### config.mk
export PLATFORM = ihp-sg13g2
export DESIGN_NAME = toggle_pulse_rx
export DESIGN_NICKNAME = d
export VERILOG_FILES = /design/src/rtl/toggle_pulse_rx_pkg.sv /design/src/rtl/toggle_pulse_rx_sync_chain.sv /design/src/rtl/toggle_pulse_rx.sv
export SDC_FILE = /design/constraint.sdc
export NUM_CORES = 1
export LEC_CHECK = 0
export ABC_AREA = 1
export BUFFER_PORTS_ARGS = -buffer_cell sg13g2_buf_2
export CAP_MARGIN = 20
export CORE_MARGIN = 20
export CORE_UTILIZATION = 30
export DETAILED_ROUTE_END_ITERATION = 12
export HOLD_SLACK_MARGIN = 0.05
export SLEW_MARGIN = 20
export SYNTH_ARGS = -nofsm -noshare
export SYNTH_HDL_FRONTEND = slang
export SYNTH_HIERARCHICAL = 1
export SYNTH_SLANG_ARGS = --single-unit
### constraint.sdc
create_clock -name c -period 1.1 [get_ports c]
set_input_delay 0 -clock c [delete_from_list [all_inputs] [get_ports c]]
set_output_delay 0 -clock c [all_outputs]
set_load 0.02 [all_outputs]
### src/rtl/toggle_pulse_rx_pkg.sv
// toggle_pulse_rx_pkg: receiver FSM state encoding and default parameters
package toggle_pulse_rx_pkg;
  typedef enum logic {ST_ARM, ST_RUN} state_e;
  localparam int SYNC_STAGES_DEF = 2;
  localparam int CNT_W_DEF = 8;
endpackage

### src/rtl/toggle_pulse_rx_sync_chain.sv
// toggle_pulse_rx_sync_chain: SYNC_STAGES-deep synchroniser with async active-low reset
module toggle_pulse_rx_sync_chain #(
  parameter int SYNC_STAGES = 2
) (
  input  logic clk,
  input  logic rst_n,
  input  logic din,
  output logic dout
);
  logic [SYNC_STAGES-1:0] stg_q, stg_d;
  always_comb stg_d = {stg_q[SYNC_STAGES-2:0], din};
  always_ff @(posedge clk or negedge rst_n)
    if (!rst_n) stg_q <= '0;
    else stg_q <= stg_d;
  assign dout = stg_q[SYNC_STAGES-1];
endmodule

### src/rtl/toggle_pulse_rx.sv
// toggle_pulse_rx: turns each level change on a toggle line into one pulse,
// with saturating event count, ack handshake and sticky overflow.
module toggle_pulse_rx
  import toggle_pulse_rx_pkg::*;
#(
  parameter int SYNC_STAGES = SYNC_STAGES_DEF,
  parameter int CNT_W = CNT_W_DEF
) (
  input  logic             c,
  input  logic             rst,
  input  logic             tin,
  input  logic             ack,
  input  logic             clr,
  output logic             level,
  output logic             pulse,
  output logic             pend,
  output logic             ovf,
  output logic [CNT_W-1:0] evt_cnt
);
  localparam int ARM_W = $clog2(SYNC_STAGES + 2);
  state_e state_q, state_d;
  logic [ARM_W-1:0] arm_q, arm_d;
  logic [CNT_W-1:0] cnt_q, cnt_d;
  logic prev_q, prev_d, pulse_q, pulse_d, pend_q, pend_d, ovf_q, ovf_d, edge_w;
  toggle_pulse_rx_sync_chain #(.SYNC_STAGES(SYNC_STAGES)) u_sync (
    .clk  (c),
    .rst_n(rst),
    .din  (tin),
    .dout (level)
  );
  // ARM lets the synchroniser fill so the level held at release becomes the baseline
  always_comb begin
    edge_w  = (state_q == ST_RUN) && (level ^ prev_q);
    state_d = (state_q == ST_ARM && arm_q == ARM_W'(SYNC_STAGES)) ? ST_RUN : state_q;
    arm_d   = (state_q == ST_ARM) ? arm_q + 1'b1 : arm_q;
    prev_d  = level;
    pulse_d = edge_w;
    cnt_d   = clr ? CNT_W'(edge_w) : (edge_w && cnt_q != '1) ? cnt_q + 1'b1 : cnt_q;
    pend_d  = edge_w || (pend_q && !ack);
    ovf_d   = (edge_w && pend_q && !ack) || (ovf_q && !clr);
  end
  always_ff @(posedge c or negedge rst) begin
    if (!rst) begin
      state_q <= ST_ARM;
      arm_q   <= '0;
      cnt_q   <= '0;
      prev_q  <= 1'b0;
      pulse_q <= 1'b0;
      pend_q  <= 1'b0;
      ovf_q   <= 1'b0;
    end else begin
      state_q <= state_d;
      arm_q   <= arm_d;
      cnt_q   <= cnt_d;
      prev_q  <= prev_d;
      pulse_q <= pulse_d;
      pend_q  <= pend_d;
      ovf_q   <= ovf_d;
    end
  end
  assign pulse   = pulse_q;
  assign pend    = pend_q;
  assign ovf     = ovf_q;
  assign evt_cnt = cnt_q;
endmodule

==> impl_results.md, run 1 <==
* Register share of total power at approximately 70%
* Synth Register Bits at 17
* Dpl hpwl at between 1500 and 2000 um
* Crit Path Class: reg -> reg
* Syn Nets at 89
* Final core occ at ~40%
* Wire length per cell at around 21 um
* Top_reg_cell synth: dfrbpq_1
* Worst slew margin at 91.27%
* Main combinational cell family by area after synthesis: simple AND/OR/NAND/NOR gates
* Highest clock rate at 0.9583 GHz
* P per Cell Area at 710.4 nW/um^2
* Tcrit/Tclk final at 94.86%
* Clock sinks at 17
* GRT Total Usage at 3.352%
* DR vias at slightly above 600
* Metal3 wire length at 1090 um
* Slew @ Worst Pin at 218.9 ps
* Clk root buf: buf_2
* Metal2 wire length at 1468 um
* Crit-path slowest cell: dfrbpq_1
* Max-fanout violation count at 0
* DR WL Metal4 at 17 um
* DRT Pass-1 Iters at 4
* Routed vias/inst at about 5.1
* Post-route insts no fill at 121
* Buf/Inv on CP at 0
* Final Hold Fails at 0
* Worst-path clk slew at 50 ps
* RSZ-0062 raised after global routing: yes
* Top cells by area, synth: dfrbpq_1 (60%), nand2_1 (9.0%), nand3_1 (5.9%)
* CTS max path bufs at 2
* TritonCTS Buffers at 5
* Die ar. at roughly 12000 sq um
* Core area at 4318 sq um
* Cell taking the most area after synthesis: dfrbpq_1
* CTS tree: built
* DP Cell Count at 105
* Status: complete, no violations
* Arrival time at the worst endpoint at ~1100 ps
* Syn_area_per_cell at roughly 16 sq um
* Wire length of the first global-routing pass at 4032 um
* Skew final at 6.467 ps
* VDD IR-drop max at 0.004982 V
* Worst-path fanout max at 7
* Minimum clock period at 1043 ps
* YS warnings at 4
* Type of origin of the critical path: register
* Final Total Pwr at 1219 uW
* Post-route ant nets at 0
* DRC errors left at 0
* Share of layout cells above drive strength 1 at 21.49%
* Pint at 992.9 uW
* Switch Pwr at 226.2 uW
* Synth Instances at 84
* Setup Viol. Count Final at 0
* Synth top area share at 60.47%
* Worst path top cell family by delay: simple AND/OR/NAND/NOR gates
* Sw frac at 18.55%
* Area fraction in compound gates after synthesis at 6.192%
* Port Buffers at 16
* Antenna violations before repair at 0
* Post-synth cell types at 16
* Total Routed Length at between 2000 and 3000 um
* Worst-skew pair later-pin latency at 180 ps
* Die X-Extent at 107.8 um
* Layout area overhead at 24.64%
* Syn Std Cell Area at 1377 sq um
* Simple-gate share of the synthesized area at 27.27%
* Sequential area share after synthesis at 60.47%
* Slew Viols, Final at 0
* Largest net degree at the start of global routing at 9
* Combinational share of power at 10.4%
* GPL Wtd Cong at 0.4531
* Die height at 107.8 um
* Critical path data required time at 1170 ps
* Row count at 17
* Ports at 17
* Min Hold Slack at 198.5 ps
* Post-CTS resize count at 0
* H-Tree Depth at 2
* CP endpoint kind: register
* Number of global-route vias before repair at 650
* Xor/xnor share of the synthesized area at 1.054%
* Number of antenna diodes at 0
* Max-cap violations at 0
* Remaining Overflow, GRT at 0
* Fin nets at 125
* DRT iter0 DRCs at 52
* Hold Crit Class: reg -> reg
* Leakage at 0.1697 uW
* CP peak stage delay at ~190 ps
* Tap Cells at 0
* Initial Utilization at approximately a third
* Post-synth top cells: dfrbpq_1 (17), nand2_1 (17), inv_1 (10)
* Crit-path cells: nand3_1, nor3_2, nand4_1, nand2_2, nand2_2, nand2_1, nand2_1
* Post-synthesis mux area share at 0%
* Clock share of power at 19.6%
[cells in the final DEF, fill, tap and decap left out, types with 2 or more instances in the layout]
cell           netlist  layout
inv_1               10      13
o21ai_1              4       4
nor3_1               6       6
nand2_1             17      17
dfrbpq_1            17      17
nand3_1              9       9
nand2_2              2       2
buf_2                0      22
a21oi_1              4       4
buf_1                1       9
dlygate4sd3_1        0       4
nor2_1               8       8
[worst register-to-register path, stage by stage, from the launching register on]
cell,delay [ps]
dfrbpq_1,190
nand3_1,140
nor3_2,160
nand4_1,130
nand2_2,90
nand2_2,110
nand2_1,50
nand2_1,60
[sequential cells by signal (all words and copies together) (netlist names)]
| name | cells |
|---|---|
| pend | 1 |
| arm_q | 2 |
| state_q | 1 |
| u_sync/stg_q | 2 |
| ovf | 1 |
| pulse | 1 |
| evt_cnt | 8 |
| prev_q | 1 |
[final timing paths]
path | startpoint | slack, ps | endpoint | cells past startpoint
worst max-delay path | evt_cnt[2] | 60 | evt_cnt[0] | 7
worst min-delay path | u_sync/stg_q[0] | 200 | u_sync/stg_q[1] | 0
worst max register to register | evt_cnt[2] | 60 | evt_cnt[0] | 7
worst min register to register | u_sync/stg_q[0] | 200 | u_sync/stg_q[1] | 0
max in group asynchronous | rst | 440 | u_sync/stg_q[0] | 3
min in group asynchronous | rst | 380 | pulse | 2
[power groups by stage]
stage | combinational, uW | sequential [uW] | clock (uW)
5_1_grt | 139 | 855 | 275
6_report | 126 | 854 | 239
2_1_floorplan | 36.5 | 888 | 0
3_3_place_gp | 113 | 866 | 0
4_1_cts | 125 | 854 | 249
3_5_place_dp | 115 | 867 | 0
[repair_timing]
item / CTS / global route
endpoints found under the hold margin: 6 / 0
hold buffers: 4 / 0
endpoints found under the setup margin: 0 / 7
setup buffers: 0 / 4
[through the flow]
stage | setup TNS, ps | worst slack, ps | cell area, sq um
after floorplan | 0 | 58.34 | 1377
after global routing | -234.5 | -41.60 | 1716
after global placement | 0 | 85.79 | 1560
after detailed placement | 0 | 48.27 | 1560
after CTS | 0 | 33.14 | 1687
final | 0 | 56.51 | 1716
[layout make-up]
class / count / area, sq um
repair buffers: 30 / 284.9
clock buffers: 5 / 45.36
flip-flops and latches: 17 / 832.8
inverters: 11 / 61.69
multi-input cells: 55 / 475.4
fillers: 279 / 2602
clock inverters: 3 / 16.33
[logic make-up after synthesis]
kind of cell,count (synthesis)
and+or+nand+nor,45
DFF,17
buffers and inverters,12
AOI/OAI and AO/OA,9
xor gates and xnor gates,1
[layer usage]
| metal | global-route usage, % | share of wire, % | up-vias |
|---|---|---|---|
| Metal1 | - | - | 358 |
| Metal2 | 8.621 | 57 | 260 |
| Metal3 | 5.214 | 42 | 4 |
| Metal4 | 0 | 0.66 | 0 |
| Metal5 | 0 | 0 | - |
(Power assumes the default switching activity.)
==> run 2, diff against run 1 <==
--- a/config.mk
+++ b/config.mk
@@ -15,5 +15,4 @@
 export SLEW_MARGIN = 20
 export SYNTH_ARGS = -nofsm -noshare
 export SYNTH_HDL_FRONTEND = slang
-export SYNTH_HIERARCHICAL = 1
 export SYNTH_SLANG_ARGS = --single-unit
==> run 2 against run 1 <==
Worst setup slack better by 70 ps. Global-route usage fell by 0.17 points. Synthesized cell count unchanged. Largest power group unchanged.
==> impl_results.md, run 2 <==
* Status: complete, no violations (unchanged)
* Final core occ at 40.38% (was 39.75%)
* Worst-skew pair later-pin latency at 190 ps (was 180 ps)
* DP Cell Count at 105 (unchanged)
* Sequential area share after synthesis at 60.47% (unchanged)
* Final Instance Area at 1744 sq um (was 1716 sq um)
* Die X-Extent at 107.8 um (unchanged)
* Xor/xnor share of the synthesized area at 1.054% (unchanged)
* Syn Std Cell Area at 1377 sq um (unchanged)
* Post-synth top cells: dfrbpq_1 (17), nand2_1 (17), inv_1 (10) (unchanged)
* Tcrit/Tclk final at 88.48% (was 94.86%)
* YS warnings at 1 (was 4)
* Minimum clock period at 973.3 ps (was 1043 ps)
* Max Used Layer: Metal4 (unchanged)
* Largest net degree at the start of global routing at 9 (unchanged)
* Post-route insts no fill at 123 (was 121)
* Clock share of power at 19.7% (was 19.6%)
* Placed inst area at 1559 sq um (was 1560 sq um)
* Post-synth cell types at 16 (unchanged)
* Dpl hpwl at 1724 um (was 1932 um)
* Metal2 wire length at 1415 um (was 1468 um)
* Final Hold Fails at 0 (unchanged)
* TritonCTS Buffers at 5 (unchanged)
* Type of origin of the critical path: register (unchanged)
* CTS tree: built (unchanged)
* Post-route ant nets at 0 (unchanged)
* DRC errors left at 0 (unchanged)
* Slew Viols, Final at 0 (unchanged)
* Number of global-route vias before repair at 682 (was 650)
* Number of antenna diodes at 0 (unchanged)
* VDD IR-drop max at 0.006642 V (was 0.004982 V)
* Port Buffers at 16 (unchanged)
* Switch Pwr at 223.4 uW (was 226.2 uW)
* Syn_area_per_cell at 16.39 sq um (unchanged)
* Worst R2R Setup Slack at 130 ps (was 60 ps)
* Most frequent cells in the layout: buf_2 (23), nand2_1 (17), dfrbpq_1 (15) (was buf_2 (22), nand2_1 (17), dfrbpq_1 (17))
* Fillcell total at 262 (was 279)
* Worst slew margin at 91.04% (was 91.27%)
* Share of layout cells above drive strength 1 at 24.39% (was 21.49%)
* Syn Nets at 89 (unchanged)
* Ports at 17 (unchanged)
* Storage element area at 836.4 sq um (was 832.8 sq um)
* Total Routed Length at 2368 um (was 2577 um)
* Final Total Pwr at 1220 uW (was 1219 uW)
* Number of flip-flops in the largest register at 8 (unchanged)
* Max-fanout violation count at 0 (unchanged)
* P per Cell Area at 699.6 nW/um^2 (was 710.4 nW/um^2)
* Combinational share of power at 10.0% (was 10.4%)
* DR WL Metal4 at 17 um (unchanged)
* CTS max path bufs at 2 (unchanged)
* Leakage at 0.1715 uW (was 0.1697 uW)
* Synth Instances at 84 (unchanged)
* CP peak stage delay at 210 ps (was 190 ps)
* Cell taking the most area after synthesis: dfrbpq_1 (unchanged)
* Crit Path Class: reg -> reg (unchanged)
* GRT Total Usage at 3.185% (was 3.352%)
* DRT iter0 DRCs at 53 (was 52)
* Setup Viol. Count Final at 0 (unchanged)
* Critical Path Most Common Cell: nand2_1
* Core area at 4318 sq um (unchanged)
* Clk root buf: buf_2 (unchanged)
* Critical path data required time at 1180 ps (was 1170 ps)
* Simple-gate share of the synthesized area at 27.27% (unchanged)
* Clock sinks at 17 (unchanged)
* Multi-input gate area at 482.6 sq um (was 475.4 sq um)
* Row count at 17 (unchanged)
* Max-cap violations at 0 (unchanged)
* Skew final at 6.355 ps (was 6.467 ps)
* DR vias at 655 (was 622)
* Wire length per cell at 19.25 um (was 21.30 um)
* Commonest non-fill, non-tap cell in the layout: buf_2 (unchanged)
* H-Tree Depth at 2 (unchanged)
* Crit-path cells: nand3_1, nor3_2, buf_2, nand2_1, inv_1, nor2_1, nor3_2, nand2_1, nand2_1 (was nand3_1, nor3_2, nand4_1, nand2_2, nand2_2, nand2_1, nand2_1)
* Die height at 107.8 um (unchanged)
* Post-synthesis mux area share at 0% (unchanged)
* Hold Crit Class: reg -> reg (unchanged)
* Setup TNS at 0 ps (unchanged)
* Antenna violations before repair at 0 (unchanged)
* Highest clock rate at 1.027 GHz (was 0.9583 GHz)
* Register share of total power at 70.3% (was 70.1%)
* Pint at 996.2 uW (was 992.9 uW)
* DRT Pass-1 Iters at 2 (was 4)
* Die ar. at 11610 sq um (unchanged)
* Fin nets at 127 (was 125)
* Top_reg_cell synth: dfrbpq_1 (unchanged)
* Worst-path clk slew at 60 ps (was 50 ps)
* Tap Cells at 0 (unchanged)
* Slew @ Worst Pin at 224.6 ps (was 218.9 ps)
* Arrival time at the worst endpoint at 1050 ps (was 1110 ps)
* Wire length of the first global-routing pass at 3880 um (was 4032 um)
* Metal3 wire length at 935 um (was 1090 um)
* Top cells by area, synth: dfrbpq_1 (60%), nand2_1 (9.0%), nand3_1 (5.9%) (unchanged)
* Area fraction in compound gates after synthesis at 6.192% (unchanged)
* Crit-path slowest cell: dfrbpq_2 (was dfrbpq_1)
* Layout area overhead at 26.61% (was 24.64%)
* Remaining Overflow, GRT at 0 (unchanged)
* Synth top area share at 60.47% (unchanged)
* Synth Register Bits at 17 (unchanged)
* GPL Wtd Cong at 0.4531 (unchanged)
* Initial Utilization at 31.89% (unchanged)
* Sw frac at 18.32% (was 18.55%)
* Worst-path fanout max at 4 (was 7)
* CP endpoint kind: register (unchanged)
* Routed vias/inst at 5.325 (was 5.140)
* Main combinational cell family by area after synthesis: simple AND/OR/NAND/NOR gates (unchanged)
## run 2: path summary, 6_finish.rpt
check	start	end	depth (start not counted)
setup reg to reg	evt_cnt[2]	evt_cnt[6]	9
hold reg to reg	u_sync.stg_q[0]	u_sync.stg_q[1]	0
hold / removal	u_sync.stg_q[0]	u_sync.stg_q[1]	0
max in group asynchronous	rst	ovf	3
min in group asynchronous	rst	evt_cnt[7]	2
setup / recovery	evt_cnt[2]	evt_cnt[6]	9
## run 2: through the flow
stage / setup WS (ps) / hold WS (ps)
after floorplan: 50.27 / 32.23
after global placement: 87.14 / 91.18
after detailed placement: 9.655 / 93.16
after CTS: 20.48 / 203.7
after global routing: -8.865 / 213.3
final: 126.7 / 200.3
## run 2: timing repair
| item | CTS | global route |
|---|---|---|
| gates resized for setup | 0 | 4 |
| hold buffers | 4 | 0 |
| setup endpoints to repair | 1 | 8 |
| pin swaps | 2 | 2 |
| hold endpoints to repair | 5 | 0 |
| setup buffers | 2 | 4 |
## run 2: kinds of logic after synthesis
logic type	Yosys count
AOI/OAI and AO/OA	9
xor gates and xnor gates	1
buffers and inverters	12
DFF	17
and+or+nand+nor	45
## run 2: layout make-up
cell class              instances  area share [%]
flip-flops and latches         17           47.97
repair buffers                 32           17.27
clock inverters                 3          0.9365
inverters                      11           3.538
clock buffers                   5           2.601
multi-input cells              55           27.68
## run 2: per-layer routing
layer,track usage (%),up-vias
Metal5,0,-
Metal4,0,0
Metal3,4.955,6
Metal2,8.190,287
Metal1,-,362
## run 2: power groups by stage
stage	logic [uW]	clock network, uW	registers [uW]
2_1_floorplan	36.4	0	888
3_3_place_gp	108	0	868
3_5_place_dp	107	0	868
4_1_cts	116	252	855
5_1_grt	135	274	859
6_report	122	240	858
## run 2: critical path, delay by kind of cell (launching register included)
kind          cells  cell delay (ps)
buf+inv           2              160
simple gates      7              510
flops             1              210
==> run 3, diff against run 2 <==
--- a/config.mk
+++ b/config.mk
@@ -10,8 +10,10 @@
 export CAP_MARGIN = 20
 export CORE_MARGIN = 20
 export CORE_UTILIZATION = 30
+export CTS_BUF_LIST = sg13g2_buf_8
 export DETAILED_ROUTE_END_ITERATION = 12
 export HOLD_SLACK_MARGIN = 0.05
+export REMOVE_ABC_BUFFERS = 1
 export SLEW_MARGIN = 20
 export SYNTH_ARGS = -nofsm -noshare
 export SYNTH_HDL_FRONTEND = slang
==> run 3 against run 2 <==
Worst setup slack worse by 37 ps. First-iteration DRC count down 26%. Core utilization up 1.1 points. Via count up 1.5%. Power up 22%. Non-clock buffer count down 1. Die area unchanged. Sequential cell count unchanged. Critical endpoint unchanged. Largest cell class unchanged.
==> impl_results.md, run 3 (synthesis results as in run 2) <==
* GPL Wtd Cong at 0.4531 (unchanged)
* Dpl hpwl at 1746 um (was 1724 um)
* Routed vias/inst at 5.451 (was 5.325)
* Share of layout cells above drive strength 1 at 24.59% (was 24.39%)
* Worst slew margin at 91.56% (was 91.04%)
* Worst-skew pair later-pin latency at 130 ps (was 190 ps)
* Die ar. at 11610 sq um (unchanged)
* CP endpoint kind: register (unchanged)
* Ports at 17 (unchanged)
* Hold Crit Class: in -> reg (was reg -> reg)
* Number of global-route vias before repair at 644 (was 682)
* Sw frac at 16.55% (was 18.32%)
* Fillcell total at 270 (was 262)
* Wire length per cell at 19.80 um (was 19.25 um)
* Critical R2R Launch: evt_cnt[2] (unchanged)
* Initial Utilization at 31.89% (unchanged)
* Worst R2R Setup Slack at 90 ps (was 130 ps)
* DRT iter0 DRCs at 39 (was 53)
* Arrival time at the worst endpoint at 1030 ps (was 1050 ps)
* Pint at 1241 uW (was 996.2 uW)
* Setup Viol. Count Final at 0 (unchanged)
* Most frequent cells in the layout: buf_2 (18), nand2_1 (16), dfrbpq_1 (16) (was buf_2 (23), nand2_1 (17), dfrbpq_1 (15))
* DR vias at 665 (was 655)
* Clk root buf: buf_8 (was buf_2)
* Critical Path Sink: evt_cnt[6] (unchanged)
* Worst-path fanout max at 4 (unchanged)
* Post-route ant nets at 0 (unchanged)
* Crit path from: evt_cnt[2] (unchanged)
* CP peak stage delay at 200 ps (was 210 ps)
* Fin nets at 126 (was 127)
* Crit Path Class: reg -> reg (unchanged)
* TritonCTS Buffers at 5 (unchanged)
* Highest clock rate at 0.9894 GHz (was 1.027 GHz)
* Die X-Extent at 107.8 um (unchanged)
* Final Hold Fails at 0 (unchanged)
* Final Total Pwr at 1487 uW (was 1220 uW)
* Crit-path cells: nand3_1, nor3_2, buf_1, nand2_2, nor2b_1, nor3_2, nand2_1, nand2_1 (was nand3_1, nor3_2, buf_2, nand2_1, inv_1, nor2_1, nor3_2, nand2_1, nand2_1)
* R2r endpoint: evt_cnt[6] (unchanged)
* GRT Total Usage at 2.981% (was 3.185%)
* Leakage at 0.1670 uW (was 0.1715 uW)
* Commonest non-fill, non-tap cell in the layout: buf_2 (unchanged)
* DRC errors left at 0 (unchanged)
* CTS max path bufs at 2 (unchanged)
* Tap Cells at 0 (unchanged)
* Remaining Overflow, GRT at 0 (unchanged)
* Clock share of power at 34.0% (was 19.7%)
* Worst-path clk slew at 20 ps (was 60 ps)
* Max-fanout violation count at 0 (unchanged)
* Number of antenna diodes at 0 (unchanged)
* RSZ-0062 raised after global routing: yes
* Skew final at 1.269 ps (was 6.355 ps)
* Crit-path slowest cell: dfrbpq_2 (unchanged)
* CTS tree: built (unchanged)
* VDD IR-drop max at 0.004627 V (was 0.006642 V)
* Largest net degree at the start of global routing at 9 (unchanged)
* Type of origin of the critical path: register (unchanged)
* Antenna violations before repair at 0 (unchanged)
* Slew @ Worst Pin at 211.6 ps (was 224.6 ps)
* H-Tree Depth at 2 (unchanged)
* Max-cap violations at 0 (unchanged)
* Reg2Reg Depth at 8 (was 9)
* DRT Pass-1 Iters at 4 (was 2)
* Combinational share of power at 8.0% (was 10.0%)
* Hold depth at 4 (was 0)
* Row count at 17 (unchanged)
* Placed inst area at 1566 sq um (was 1559 sq um)
* Storage element area at 834.6 sq um (was 836.4 sq um)
* Critical path data required time at 1110 ps (was 1180 ps)
* Number of flip-flops in the largest register at 8 (unchanged)
* Multi-input gate area at 486.3 sq um (was 482.6 sq um)
* Die height at 107.8 um (unchanged)
* Clock sinks at 17 (unchanged)
* Slew Viols, Final at 0 (unchanged)
* Port Buffers at 16 (unchanged)
* Wire length of the first global-routing pass at 3736 um (was 3880 um)
* Minimum clock period at 1011 ps (was 973.3 ps)
* Total Routed Length at 2415 um (was 2368 um)
* Core area at 4318 sq um (unchanged)
* P per Cell Area at 829.4 nW/um^2 (was 699.6 nW/um^2)
* Final Instance Area at 1793 sq um (was 1744 sq um)
* Switch Pwr at 246.2 uW (was 223.4 uW)
* Layout area overhead at 30.17% (was 26.61%)
* Tcrit/Tclk final at 91.88% (was 88.48%)
* Status: complete, no violations (unchanged)
* Register share of total power at 58.0% (was 70.3%)
-- run 3: cell types whose count changed in the layout (fill, tap and decap cells not counted), sizes merged --
| cell | change |
|---|---|
| dlygate4sd3 | -2 |
| buf | +1 |
-- run 3: critical path, delay by kind of cell (launching register included) --
family | cells | cell delay (ps)
AND/OR/NAND/NOR | 7 | 570
flip-flops | 1 | 200
buffers and inverters | 1 | 110
-- run 3: worst min path at each step --
| stage | slack [ps] | startpoint | endpoint |
|---|---|---|---|
| 2_1_floorplan | 30 | tin | u_sync.stg_q[0] |
| 3_3_place_gp | 90 | tin | u_sync.stg_q[0] |
| 3_5_place_dp | 90 | tin | u_sync.stg_q[0] |
| 4_1_cts | 80 | ack | ovf |
| 5_1_grt | 90 | ack | pend |
| 6_report | 80 | ack | ovf |
-- run 3: cell type report --
type / instances / share of cell area, %
inverter: 11 / 3.441
clock buffer: 5 / 6.579
multi-input combinational: 55 / 27.13
clock inverter: 3 / 0.9109
sequential: 17 / 46.56
timing repair buffer: 31 / 15.38
-- run 3: layer usage --
layer	vias to the layer above	track usage (%)	wire, um
Metal1	363	-	-
Metal2	290	7.888	1386
Metal3	12	4.469	985
Metal4	0	0	43
Metal5	-	0	0
-- run 3: power by group through the flow --
stage / logic, uW / clock network [uW] / registers, uW
detailed placement: 109 / 0 / 868
floorplan: 33.9 / 0 / 888
finish: 119 / 506 / 863
CTS: 114 / 518 / 862
global route: 130 / 540 / 865
global placement: 108 / 0 / 868
-- run 3: per-stage QoR --
stage | utilization, % | hold WS (ps) | std cells | setup slack, ps | TNS [ps]
final | 41.51 | 77.44 | 122 | 89.33 | 0
after global routing | 41.51 | 93.39 | 122 | -13.37 | -39.57
after CTS | 40.46 | 77.05 | 118 | 21.47 | 0
after detailed placement | 36.26 | 92.86 | 106 | 6.579 | 0
after global placement | 36.26 | 92.25 | 106 | 79.21 | 0
after floorplan | - | 32.23 | 83 | 50.27 | 0
-- run 3: timing repair --
action                                  4_1_cts  5_1_grt
endpoints found under the setup margin        1        8
gates resized for setup                       0        3
hold buffers                                  2        0
pin swaps                                     1        2
hold endpoints to repair                      3        0
setup buffers                                 2        4
